--- config.mk ---
export PLATFORM = ihp-sg13g2
export DESIGN_NAME = hazard_ctrl_flat
export DESIGN_NICKNAME = d
export VERILOG_FILES = /design/src/rtl/hazard_ctrl_if.sv /design/src/rtl/hazard_ctrl.sv /design/src/flat_wrapper.sv
export SDC_FILE = /design/constraint.sdc
export NUM_CORES = 1
export LEC_CHECK = 0
export ABC_CLOCK_PERIOD_IN_PS = 3000
export BUFFER_PORTS_ARGS = -buffer_cell sg13g2_buf_4
export CORE_MARGIN = 22
export CORE_UTILIZATION = 60
export DETAILED_ROUTE_END_ITERATION = 16
export GPL_ROUTABILITY_DRIVEN = 0
export PLACE_DENSITY = 0.87
export SYNTH_ARGS = -nofsm -noshare
export SYNTH_HDL_FRONTEND = slang
export SYNTH_SLANG_ARGS = --single-unit
--- constraint.sdc ---
create_clock -name clk_i -period 3 [get_ports clk_i]
set_clock_uncertainty 0.2 [all_clocks]
set_input_delay 0.3 -clock clk_i [delete_from_list [all_inputs] [get_ports clk_i]]
set_output_delay 0.3 -clock clk_i [all_outputs]
set_load 0.01 [all_outputs]
--- src/rtl/hazard_ctrl_if.sv ---
`default_nettype none
// ============================================================================
// Module      : hazard_ctrl_if
// Description : Pipeline-side bundle for the hazard/stall controller. It carries
//               the ID/EX hazard operands, the MEM handshake and the stall outputs.
// Revision    : 1.0 - initial release
// ============================================================================
interface hazard_ctrl_if;
    logic [4:0]  id_rs1_i;
    logic [4:0]  id_rs2_i;
    logic        id_rs1_use_i;
    logic        id_rs2_use_i;
    logic        ex_memread_i;
    logic [4:0]  ex_rd_i;
    logic        mem_req_i;
    logic        mem_ack_i;
    logic        hd_o;
    logic        bubble_o;
    logic        freeze_o;
    logic        err_o;
    logic [31:0] stall_cnt_o;

    // Controller side
    modport slave (
        input  id_rs1_i, id_rs2_i, id_rs1_use_i, id_rs2_use_i,
        input  ex_memread_i, ex_rd_i, mem_req_i, mem_ack_i,
        output hd_o, bubble_o, freeze_o, err_o, stall_cnt_o
    );

    // Pipeline side
    modport master (
        output id_rs1_i, id_rs2_i, id_rs1_use_i, id_rs2_use_i,
        output ex_memread_i, ex_rd_i, mem_req_i, mem_ack_i,
        input  hd_o, bubble_o, freeze_o, err_o, stall_cnt_o
    );
endinterface
`default_nettype wire

--- src/rtl/hazard_ctrl.sv ---
`default_nettype none
// ============================================================================
// Module      : hazard_ctrl
// Description : Load-use hazard detection plus a memory wait-state FSM that
//               freezes the pipe, times out into a sticky error and counts stalls.
// Revision    : 1.0 - initial release
// ============================================================================
module hazard_ctrl #(
    parameter int TIMEOUT = 16
) (
    input  wire logic    clk_i,
    input  wire logic    rst_n_i,
    input  wire logic    start_i,
    hazard_ctrl_if.slave bus
);

    localparam logic [1:0]  c_S_IDLE    = 2'd0;
    localparam logic [1:0]  c_S_WAIT    = 2'd1;
    localparam logic [1:0]  c_S_ERR     = 2'd2;
    localparam logic [7:0]  c_WAIT_LAST = 8'(TIMEOUT - 1);
    localparam logic [31:0] c_CNT_MAX   = 32'hFFFF_FFFF;

    logic [1:0]  r_state;
    logic [1:0]  w_state_nxt;
    logic [7:0]  r_wait_cnt;
    logic [7:0]  w_wait_cnt_nxt;
    logic        r_err;
    logic        w_err_nxt;
    logic [31:0] r_stall_cnt;
    logic [31:0] w_stall_cnt_nxt;

    logic        w_rs1_hit;
    logic        w_rs2_hit;
    logic        w_lu;
    logic        w_freeze_raw;
    logic        w_freeze;
    logic        w_hd;
    logic        w_bubble;

    always_comb begin
        w_rs1_hit = bus.id_rs1_use_i && (bus.id_rs1_i == bus.ex_rd_i);
        w_rs2_hit = bus.id_rs2_use_i && (bus.id_rs2_i == bus.ex_rd_i);
        w_lu      = bus.ex_memread_i && (bus.ex_rd_i != 5'd0) && (w_rs1_hit || w_rs2_hit);
    end

    // A request acked in its own cycle never freezes; in WAIT the request is implied.
    always_comb begin
        w_freeze_raw = 1'b0;
        case (r_state)
            c_S_IDLE: w_freeze_raw = bus.mem_req_i && !bus.mem_ack_i;
            c_S_WAIT: w_freeze_raw = !bus.mem_ack_i;
            c_S_ERR:  w_freeze_raw = 1'b1;
            default:  w_freeze_raw = 1'b0;
        endcase
    end

    always_comb begin
        w_freeze = start_i && w_freeze_raw;
        w_hd     = start_i && (w_freeze_raw || (w_lu && (r_state != c_S_ERR)));
        w_bubble = start_i && w_lu && !w_freeze_raw;
    end

    always_comb begin
        w_state_nxt     = r_state;
        w_wait_cnt_nxt  = r_wait_cnt;
        w_err_nxt       = r_err;
        w_stall_cnt_nxt = r_stall_cnt;
        if (!start_i) begin
            w_state_nxt     = c_S_IDLE;
            w_wait_cnt_nxt  = 8'd0;
            w_err_nxt       = 1'b0;
            w_stall_cnt_nxt = 32'd0;
        end else begin
            if (w_hd && (r_stall_cnt != c_CNT_MAX)) begin
                w_stall_cnt_nxt = r_stall_cnt + 32'd1;
            end
            case (r_state)
                c_S_IDLE: begin
                    if (bus.mem_req_i && !bus.mem_ack_i) begin
                        w_state_nxt    = c_S_WAIT;
                        w_wait_cnt_nxt = 8'd1;
                    end else begin
                        w_wait_cnt_nxt = 8'd0;
                    end
                end
                c_S_WAIT: begin
                    if (bus.mem_ack_i) begin
                        w_state_nxt    = c_S_IDLE;
                        w_wait_cnt_nxt = 8'd0;
                    end else if (r_wait_cnt == c_WAIT_LAST) begin
                        w_state_nxt = c_S_ERR;
                        w_err_nxt   = 1'b1;
                    end else begin
                        w_wait_cnt_nxt = r_wait_cnt + 8'd1;
                    end
                end
                c_S_ERR: begin
                    w_state_nxt = c_S_ERR;
                end
                default: begin
                    w_state_nxt    = c_S_IDLE;
                    w_wait_cnt_nxt = 8'd0;
                end
            endcase
        end
    end

    always_ff @(posedge clk_i or negedge rst_n_i) begin
        if (!rst_n_i) begin
            r_state     <= c_S_IDLE;
            r_wait_cnt  <= 8'd0;
            r_err       <= 1'b0;
            r_stall_cnt <= 32'd0;
        end else begin
            r_state     <= w_state_nxt;
            r_wait_cnt  <= w_wait_cnt_nxt;
            r_err       <= w_err_nxt;
            r_stall_cnt <= w_stall_cnt_nxt;
        end
    end

    assign bus.hd_o        = w_hd;
    assign bus.bubble_o    = w_bubble;
    assign bus.freeze_o    = w_freeze;
    assign bus.err_o       = r_err;
    assign bus.stall_cnt_o = r_stall_cnt;

endmodule
`default_nettype wire

--- src/flat_wrapper.sv ---
// flat-port wrapper written by rule: the top's interface ports become plain ports
module hazard_ctrl_flat 
#(
    parameter int TIMEOUT = 16
)
  (clk_i, rst_n_i, start_i, bus_id_rs1_i, bus_id_rs2_i, bus_id_rs1_use_i, bus_id_rs2_use_i, bus_ex_memread_i, bus_ex_rd_i, bus_mem_req_i, bus_mem_ack_i, bus_hd_o, bus_bubble_o, bus_freeze_o, bus_err_o, bus_stall_cnt_o);
  hazard_ctrl_if bus_i ();
  input  wire logic clk_i;
  input  wire logic rst_n_i;
  input  wire logic start_i;
  input wire logic [$bits(bus_i.id_rs1_i)-1:0] bus_id_rs1_i;
  input wire logic [$bits(bus_i.id_rs2_i)-1:0] bus_id_rs2_i;
  input wire logic [$bits(bus_i.id_rs1_use_i)-1:0] bus_id_rs1_use_i;
  input wire logic [$bits(bus_i.id_rs2_use_i)-1:0] bus_id_rs2_use_i;
  input wire logic [$bits(bus_i.ex_memread_i)-1:0] bus_ex_memread_i;
  input wire logic [$bits(bus_i.ex_rd_i)-1:0] bus_ex_rd_i;
  input wire logic [$bits(bus_i.mem_req_i)-1:0] bus_mem_req_i;
  input wire logic [$bits(bus_i.mem_ack_i)-1:0] bus_mem_ack_i;
  output wire logic [$bits(bus_i.hd_o)-1:0] bus_hd_o;
  output wire logic [$bits(bus_i.bubble_o)-1:0] bus_bubble_o;
  output wire logic [$bits(bus_i.freeze_o)-1:0] bus_freeze_o;
  output wire logic [$bits(bus_i.err_o)-1:0] bus_err_o;
  output wire logic [$bits(bus_i.stall_cnt_o)-1:0] bus_stall_cnt_o;
  assign bus_i.id_rs1_i = bus_id_rs1_i;
  assign bus_i.id_rs2_i = bus_id_rs2_i;
  assign bus_i.id_rs1_use_i = bus_id_rs1_use_i;
  assign bus_i.id_rs2_use_i = bus_id_rs2_use_i;
  assign bus_i.ex_memread_i = bus_ex_memread_i;
  assign bus_i.ex_rd_i = bus_ex_rd_i;
  assign bus_i.mem_req_i = bus_mem_req_i;
  assign bus_i.mem_ack_i = bus_mem_ack_i;
  assign bus_hd_o = bus_i.hd_o;
  assign bus_bubble_o = bus_i.bubble_o;
  assign bus_freeze_o = bus_i.freeze_o;
  assign bus_err_o = bus_i.err_o;
  assign bus_stall_cnt_o = bus_i.stall_cnt_o;
  hazard_ctrl #(.TIMEOUT(TIMEOUT)) u_core (.clk_i(clk_i), .rst_n_i(rst_n_i), .start_i(start_i), .bus(bus_i));
endmodule
# Yosys cells after proc, flatten, opt, wreduce, memory -nomap -nowiden
# Cells that the tools add are included.
dict set report word_totals {
  regBits 43
  input_bits 23
  out_inout_bits 36
}
dict set report classes {
  addsub 2
  eq_ne 15
  mux 17
  reduce_logical 20
}
# cell n
set ops {}
lappend ops {{two-way mux 32 bit} 2}
lappend ops {{adder 32 x 1 -> 32 bit, second input constant} 1}
lappend ops {{inequality test 32 bit, second input constant} 1}
lappend ops {{two-way mux 8 bit} 3}
lappend ops {{case mux 8 bit (3 select lines)} 1}
lappend ops {{logical AND 1 bit} 11}
lappend ops {{== test 5 bit} 2}
lappend ops {{adder 8 x 1 -> 8 bit, second input constant} 1}
lappend ops {{== test 8 x 4 -> 1 bit, second input constant} 1}
lappend ops {{two-way mux 2 bit} 4}
lappend ops {{inequality test 2 x 1 -> 1 bit, second input constant} 3}
lappend ops {{inequality test 2 bit, second input constant} 3}
lappend ops {{case mux 2 bit (3 select lines)} 1}
lappend ops {{two-way mux 1 bit} 5}
lappend ops {{nonzero test 5 bit} 1}
lappend ops {{inequality test 4 x 3 -> 1 bit, second input constant} 1}
lappend ops {{inequality test 4 bit, second input constant} 1}
lappend ops {{AND reduction 2 bit} 2}
lappend ops {{inequality test 3 x 2 -> 1 bit, second input constant} 1}
lappend ops {{case mux 1 bit (3 select lines)} 1}
lappend ops {{AND reduction 3 bit} 1}
lappend ops {{== test 2 x 1 -> 1 bit, second input constant} 1}
lappend ops {{== test 2 bit, second input constant} 1}
lappend ops {{zero test 1 bit} 2}
lappend ops {{other kinds (2)} 3}

# Depth between registers and ports, before layout
# Gate-level depths: netlist (run 1).
dict set report depth {
  ltp_word 10
  mapped_depth 9
  ltp_nobuf 6
}

# Worst setup path after synthesis (run 1)
# Ideal clock, no wire load.
dict set report synth_timing {
  path_kind {in2reg}
  from {input port bus_ex_rd_i[2]}
  to {register u_core.r_stall_cnt[22], in the netlist u_core.bus.stall_cnt_o[22]}
  setup_ps 119
  arrival_time_ps 1296
  t_required_ps 2681
  path_slack_ps 1385
  stages 7
  path_buffers 1
  path_cell_list {xor2_1 nor4_1 a22oi_1 a221oi_1 buf_4 mux2_1 a21o_1}
}
dict set report synth_via {
  elab_chain_cells 9
  word_cells_on_any_way 13
}
# item line_no
set synth_lines {}
lappend synth_lines {{start: declaration} flat_wrapper.sv:16} ;# input wire logic [$bits(bus_i.ex_rd_i)-1:0] bus_ex_rd_i;
lappend synth_lines {{== test 5 bit, on equally long branches} {hazard_ctrl.sv:41, hazard_ctrl.sv:42}}
lappend synth_lines {{logical AND 1 bit, on equally long branches} {hazard_ctrl.sv:41, hazard_ctrl.sv:42}}
lappend synth_lines {{logical OR 1 bit} hazard_ctrl.sv:43} ;# w_lu = bus.ex_memread_i && (bus.ex_rd_i != 5'd0) && (w_rs1_hit || w_rs2_hit);
lappend synth_lines {{logical AND 1 bit *} hazard_ctrl.sv:43}
lappend synth_lines {{logical AND 1 bit *} hazard_ctrl.sv:59} ;# w_hd = start_i && (w_freeze_raw || (w_lu && (r_state != c_S_ERR)));
lappend synth_lines {{logical OR 1 bit *} hazard_ctrl.sv:59}
lappend synth_lines {{logical AND 1 bit *} hazard_ctrl.sv:59}
lappend synth_lines {{logical AND 1 bit *} hazard_ctrl.sv:74} ;# if (w_hd && (r_stall_cnt != c_CNT_MAX)) begin
lappend synth_lines {{inequality test 2 x 1 -> 1 bit (no line) *} -}
lappend synth_lines {{end signal: assignment} hazard_ctrl.sv:118} ;# r_stall_cnt <= w_stall_cnt_nxt;
lappend synth_lines {{end: declaration} hazard_ctrl.sv:29} ;# logic [31:0] r_stall_cnt;
# Every way passes the cells marked *; elsewhere a longest branch is shown, timed or not.
# A chain may end at the register's enable or synchronous reset.

# Worst setup path after layout (run 1)
dict set report layout_timing {
  from {register u_core.r_stall_cnt[1], in the netlist u_core.bus.stall_cnt_o[1]}
  to {register u_core.r_stall_cnt[7], in the netlist u_core.bus.stall_cnt_o[7]}
}
dict set report layout_via {
  elab_chain_cells 3
  word_cells_on_any_way 6
}
# item line_no
set layout_lines {}
lappend layout_lines {{adder 32 x 1 -> 32 bit / inequality test 32 bit (equally long branches)} {hazard_ctrl.sv:75, hazard_ctrl.sv:74}}
lappend layout_lines {{two-way mux 32 bit / logical AND 1 bit (equally long branches)} hazard_ctrl.sv:74}
lappend layout_lines {{two-way mux 32 bit / inequality test 2 x 1 -> 1 bit (equally long branches)} -}
# Parallel ways exist; a longest one is shown, timed or not. The select of a mux whose other input is x is not followed.

==> flow_metrics.tcl, run 1 <==
set metrics [dict create \
    layout.cell_area.non_filler_sq_um 5782 \
    cts_inserted_buffers 9 \
    critPathMostFrequentCell "buf_1" \
    cts_hold_repair.buffers 0 \
    layout-drive-gt1-share_pct 17.59 \
    dpl_cell_area_sq_um 5625 \
    net-switching-power_mw 0.1683 \
    grt_use_metal2_pct 21.97 \
    worst_pin_slew_ns 0.4496 \
    path_cells "and4_1 -> nand2_2 -> nor4_2 -> a221oi_1 -> buf_1 -> buf_1 -> a21o_1 -> a21oi_1" \
    timing.reg2reg.worst_path_depth 8 \
    worst-endpoint-required_ns 2.90 \
    yosys.cell_types.count 31 \
    cts_root_buffer "buf_4" \
    grt-ovfl-total 0 \
    drtAntennaViolNets 0 \
    crit_path_max_incr_delay_ns 0.28 \
    cts_tree "built" \
    design.portCount 59 \
    r2r_setup_slack_ns 0.89 \
    die_w_um 133.6 \
    postSynthAreaPerCell_sq_um 15.04 \
    clock_network_fraction_of_design_power_pct 22.6 \
    detailroute.via_count 2511 \
    critical_path.startpoint_type "flip-flop" \
    floorplan.initialDensity_pct 62.01 \
    path_delay_family "simple AND/OR/NAND/NOR gates" \
    clkTransAtPathRegs_ns 0.05 \
    arrival_ns 2.00 \
    seqPwrFrac_pct 71.4 \
    max-slew-margin-rel_pct 82.07 \
    synth.area.top_cells "dfrbpq_1 44%, a21oi_1 5.7%, nand3_1 5.7%, a21o_1 5.5%, o21ai_1 4.1%" \
    cts_sinks 43 \
    final_net_count 418 \
    grt_first_pass_wirelength_mm 15.78 \
    power.combinational.fraction_pct 6.0 \
    setup_viol 0 \
    final_period_minus_worst_setup_slack_ns 2.106 \
    antennaDiodeCount 0 \
    worst_path_buffer_plus_inverter_count 2 \
    use_metal3_pct 10.55 \
    share_of_the_synthesized_area_in_the_top_cell_type_pct 43.76 \
    postCtsSetupBuffers 0 \
    run_status "completed" \
    io_buffer_count 58 \
    critPathCaptureType "flip-flop" \
    postSynthRegisterBits 43 \
    wirelength_mm 9.889 \
    power.static_leakage_nw 159.9 \
    timing.hold.ws_ns 0.09364 \
    routedWlPerCell_um 24.85 \
    post-synth-top-area-cell "dfrbpq_1" \
    yosysMostFrequentCell "dfrbpq_1" \
    path_depth 8 \
    tapcell.inserted 0 \
    grt_max_degree 9 \
    rsz0062_at_grt "no" \
    flow.area_growth_from_synthesis_pct 20.13 \
    worstPathMaxFanout 8 \
    remaining_drc_errors 0 \
    clk_latency_ns 0.23 \
    drv_fanout 0 \
    dpl.hpwl_mm 7.943 \
    final_critical_path_setup_slack_ns 0.8941 \
    first_global_vias 2468 \
    netlist_instances 320 \
    dp_worst_setup_slack_ns 0.8048 \
    swShare_pct 15.45 \
    global_route.usage.total_pct 7.817 \
    postSynthNetCount 343 \
    mappedNetlistArea_sq_um 4814 \
    metal4_usage_pct 0.2663 \
    core-area_sq_um 7762 \
    die_height_um 133.6 \
    ctsLongestPathBuffers 2 \
    synth-main-ff-cell "dfrbpq_1" \
    timing.fmax_ghz 0.4749 \
    finalCritPeriodShare_pct 70.20 \
    metal4WireLength_um 338 \
    cap_violations 0 \
    viasPerCell 6.309 \
    cts_htree_levels 3 \
    timing_worst_setup_path_type "flip-flop to flip-flop" \
    maxSlewViolCount 0 \
    min_path_type "input pin to async pin" \
    intPower_mw 0.9214 \
    grt_busiest_layer "Metal2" \
    fp.dieArea_sq_um 17840 \
    antenna_violations_before_repair 0 \
    synth_common_cells "43 x dfrbpq_1, 35 x inv_1, 30 x a21oi_1, 30 x nand3_1, 22 x o21ai_1" \
    hold_viol_final 0 \
    drt_first_iter_violations 107 \
    power_density_nw_per_um2 188.5 \
    setup_total_negative_slack_ns 0 \
    std_cell_rows 23 \
    ys_seq_area_share_pct 43.76 \
    ir_worst_vdd_uv 1688 \
    ctsResizeCount 0 \
    dr_wl_metal3_mm 3.954 \
    firstDrtPassIters 4 \
    timing.critical_path.slowest_stage_cell "and4_1" \
    metal2Wirelength_mm 5.590 \
    yosysWarningCount 1 \
]
cell usage in the layout (no fill, tap or decap), types with 3 or more instances in the layout:
cell / n
buf_4: 67
mux2_1: 3
nand3b_1: 4
nand2_1: 20
and3_1: 3
nand4_1: 5
or3_1: 5
nand3_1: 30
a21oi_1: 30
nor2_1: 15
and4_1: 12
xor2_1: 10
nor4_1: 9
and2_1: 15
inv_1: 40
a21o_1: 21
o21ai_1: 22
buf_1: 21
nor3_1: 7
a22oi_1: 5
dfrbpq_1: 43
worst paths after layout:
check | startpoint | to
max | u_core.bus.stall_cnt_o[1]$_DFFE_PN0P_ | u_core.bus.stall_cnt_o[7]$_DFFE_PN0P_
min | rst_n_i | u_core.bus.stall_cnt_o[20]$_DFFE_PN0P_
max reg2reg | u_core.bus.stall_cnt_o[1]$_DFFE_PN0P_ | u_core.bus.stall_cnt_o[7]$_DFFE_PN0P_
min reg2reg | u_core.r_wait_cnt[3]$_DFFE_PN0P_ | u_core.r_wait_cnt[3]$_DFFE_PN0P_
max in group asynchronous | rst_n_i | u_core.r_wait_cnt[3]$_DFFE_PN0P_
min in group clk_i | bus_mem_req_i | u_core.r_state[0]$_DFFE_PN0P_
cell families after synthesis:
group	count (synthesis)	share of synthesized area, %
buffers and inverters	50	7.765
muxes	3	1.131
and+or+nand+nor	133	26.95
xor gates and xnor gates	12	3.619
AOI/OAI and AO/OA	79	16.77
DFF	43	43.76
flip-flops by register name (all words and copies together), names as in the netlist:
register and cells:
u_core.bus.stall_cnt_o 32, u_core.r_wait_cnt 8, u_core.r_state 2, u_core.bus.err_o 1
per-stage QoR:
| stage | power [mW] | utilization (%) | std cells |
|---|---|---|---|
| 5_1_grt | 1.123 | 74.50 | 398 |
| 6_report | 1.090 | 74.50 | 398 |
| 3_5_place_dp | 0.8532 | 72.46 | 384 |
| 2_1_floorplan | 0.8184 | - | 320 |
| 3_3_place_gp | 0.8514 | 72.46 | 384 |
| 4_1_cts | 1.095 | 74.50 | 398 |
cell type report:
type | instances | area, sq um
flip-flops and latches | 43 | 2107
clock buffers | 9 | 130.6
inverters | 35 | 190.5
multi-input cells | 227 | 2333
fillers | 353 | 1980
repair buffers | 79 | 994.3
clock inverters | 5 | 27.22
worst reg2reg max path, stage delays in order (launching register included):
cell and delay, ns:
dfrbpq_1 0.23, and4_1 0.28, nand2_2 0.17, nor4_2 0.26, a221oi_1 0.27, buf_1 0.19
buf_1 0.17, a21o_1 0.14, a21oi_1 0.06
layer usage:
| layer | up-vias | part of all wire, % |
|---|---|---|
| Metal1 | 1310 | - |
| Metal2 | 1137 | 57 |
| Metal3 | 61 | 40 |
| Metal4 | 3 | 3.4 |
| Metal5 | - | 0.051 |
power by group through the flow:
stage          Clock, mW  Combinational, mW  Sequential (mW)
6_report           0.247             0.0657            0.778
3_3_place_gp           0             0.0635            0.788
2_1_floorplan          0             0.0301            0.788
5_1_grt            0.275             0.0712            0.777
4_1_cts            0.252             0.0656            0.777
3_5_place_dp           0             0.0652            0.788
Power figures use the tool's default switching activity.
==> run 2, diff against run 1 <==
Settings changed: ABC_CLOCK_PERIOD_IN_PS 3000 to 1800, CORE_UTILIZATION 60 to 51, PLACE_DENSITY 0.87 to 0.79.
Clock period 3 ns to 1.8 ns, I/O delays scaled along.
==> flow_metrics.tcl, run 2 (synthesis gave the netlist of run 1 again) <==
set metrics [dict create \
    clk_latency_ns 0.22 \
    firstDrtPassIters 4 \
    crit_start "u_core.r_state[1]$_DFFE_PN0P_" \
    clock_network_fraction_of_design_power_pct 22.5 \
    cts_root_buffer "buf_4" \
    ir_worst_vdd_uv 2694 \
    cts_htree_levels 3 \
    hold_viol_final 0 \
    arrival_ns 1.69 \
    grt_first_pass_wirelength_mm 16.02 \
    r2r_setup_slack_ns 0.02 \
    design_power_total_mw 1.833 \
    tapcell.inserted 0 \
    fp.dieArea_sq_um 19920 \
    run_status "completed" \
    routedWlPerCell_um 24.02 \
    dpl_cell_area_sq_um 5763 \
    max-slew-margin-rel_pct 85.94 \
    worst_r2r_endpoint "u_core.bus.stall_cnt_o[22]$_DFFE_PN0P_" \
    final_period_minus_worst_setup_slack_ns 1.776 \
    global_route.usage.total_pct 7.087 \
    setup_viol 0 \
    grt-ovfl-total 0 \
    clkTransAtPathRegs_ns 0.05 \
    timing.hold.ws_ns 0.03784 \
    swShare_pct 15.52 \
    io_buffer_count 58 \
    ctsLongestPathBuffers 2 \
    power.static_leakage_nw 224.6 \
    detailroute.via_count 2628 \
    grt_max_degree 9 \
    power.combinational.fraction_pct 6.8 \
    die_height_um 141.2 \
    min_path_type "input pin to flip-flop" \
    layout-drive-gt1-share_pct 19.53 \
    core-area_sq_um 9163 \
    std_cell_rows 25 \
    largest_register_ff_count 32 \
    dp_worst_setup_slack_ns -0.02729 \
    power_density_nw_per_um2 301.0 \
    flow.area_growth_from_synthesis_pct 26.46 \
    drt_first_iter_violations 235 \
    maxSlewViolCount 0 \
    fillCellCount 488 \
    cts_inserted_buffers 9 \
    remaining_drc_errors 0 \
    drtAntennaViolNets 0 \
    viasPerCell 6.184 \
    timing_worst_setup_path_type "flip-flop to flip-flop" \
    timing.fmax_ghz 0.5631 \
    intPower_mw 1.548 \
    final_critical_path_setup_slack_ns 0.02417 \
    most_common_cell_after_layout_fill_and_taps_aside "buf_4" \
    antenna_violations_before_repair 0 \
    cap_violations 0 \
    design.portCount 59 \
    antennaDiodeCount 0 \
    net-switching-power_mw 0.2845 \
    rsz0062_at_grt "yes" \
    seqPwrFrac_pct 70.7 \
    critPathCaptureType "flip-flop" \
    worstPathMaxFanout 4 \
    layout.cell_area.non_filler_sq_um 6087 \
    worst_pin_slew_ns 0.3526 \
    drv_fanout 0 \
    layout_common_cells "68 x buf_4, 42 x dfrbpq_1, 40 x inv_1" \
    die_w_um 141.2 \
    timing.reg2reg.worst_path_depth 8 \
    worst_r2r_startpoint "u_core.r_state[1]$_DFFE_PN0P_" \
    final_net_count 445 \
    floorplan.initialDensity_pct 52.53 \
    first_global_vias 2506 \
    cts_sinks 43 \
    cts_tree "built" \
    wirelength_mm 10.21 \
    critical_path.startpoint_type "flip-flop" \
    finalCritPeriodShare_pct 98.66 \
    crit_end "u_core.bus.stall_cnt_o[22]$_DFFE_PN0P_" \
    worst-endpoint-required_ns 1.71 \
    dpl.hpwl_mm 8.169 \
]
-- run 2: cell count changes in the layout (fill, tap and decap cells not counted) --
cell,previous run,this run
nor4_2,1,2
buf_1,21,36
dfrbpq_2,0,1
and4_1,12,10
nor4_1,9,8
buf_8,0,3
and4_2,0,2
buf_4,67,68
dfrbpq_1,43,42
buf_2,0,5
dlygate4sd3_1,0,3
-- run 2: per-stage QoR --
stage	utilization (%)	setup TNS, ns	cells
2_1_floorplan	-	0	320
3_3_place_gp	62.89	0	400
3_5_place_dp	62.89	-0.09701	400
4_1_cts	65.17	0	417
5_1_grt	66.44	-0.3703	425
6_report	66.44	0	425
-- run 2: power groups by stage --
stage | registers [mW] | logic [mW] | clock network, mW
after global placement | 1.31 | 0.112 | 0
final | 1.29 | 0.125 | 0.413
after global routing | 1.29 | 0.136 | 0.458
after CTS | 1.29 | 0.119 | 0.425
after detailed placement | 1.31 | 0.114 | 0
after floorplan | 1.31 | 0.0502 | 0
-- run 2: cell type report --
cell class	count	area [sq um]	area share, %
Multi-Input combinational cell	227	2348	38.57
Clock buffer	9	130.6	2.146
Clock inverter	5	27.22	0.4471
Sequential cell	43	2108	34.63
Timing Repair Buffer	106	1283	21.07
Inverter	35	190.5	3.130
-- run 2: what timing repair did --
item	4_1_cts	5_1_grt
hold buffers	3	0
setup endpoints to repair	8	23
setup buffers	0	8
endpoints found under the hold margin	4	0
pin swaps	1	7
resized for setup	1	13
-- run 2: how the worst min path moves through the flow --
stage	start	to	slack, ns	depth (start not counted)
after global routing	start_i	u_core.bus.err_o$_DFFE_PN0P_	0.04	4
final	start_i	u_core.bus.err_o$_DFFE_PN0P_	0.04	4
after detailed placement	u_core.r_wait_cnt[3]$_DFFE_PN0P_	u_core.r_wait_cnt[3]$_DFFE_PN0P_	0.11	2
after global placement	u_core.bus.stall_cnt_o[3]$_DFFE_PN0P_	u_core.bus.stall_cnt_o[3]$_DFFE_PN0P_	0.10	1
after CTS	start_i	u_core.bus.err_o$_DFFE_PN0P_	0.02	4
after floorplan	rst_n_i	u_core.bus.err_o$_DFFE_PN0P_	0.08	0
-- run 2: metal layers --
layer	vias up	wire length, um	global-route usage (%)
Metal4	2	477	0.2137
Metal3	71	4113	9.889
Metal2	1192	5599	19.52
Metal1	1363	-	-
Metal5	-	20	0
-- run 2: critical path, stage by stage, from the launching register on --
cell and delay, ns:
dfrbpq_2 0.20, or2_1 0.12, o21ai_1 0.17, nand2_1 0.10
a221oi_1 0.35, buf_2 0.18, buf_1 0.08, mux2_1 0.16
a21o_1 0.11
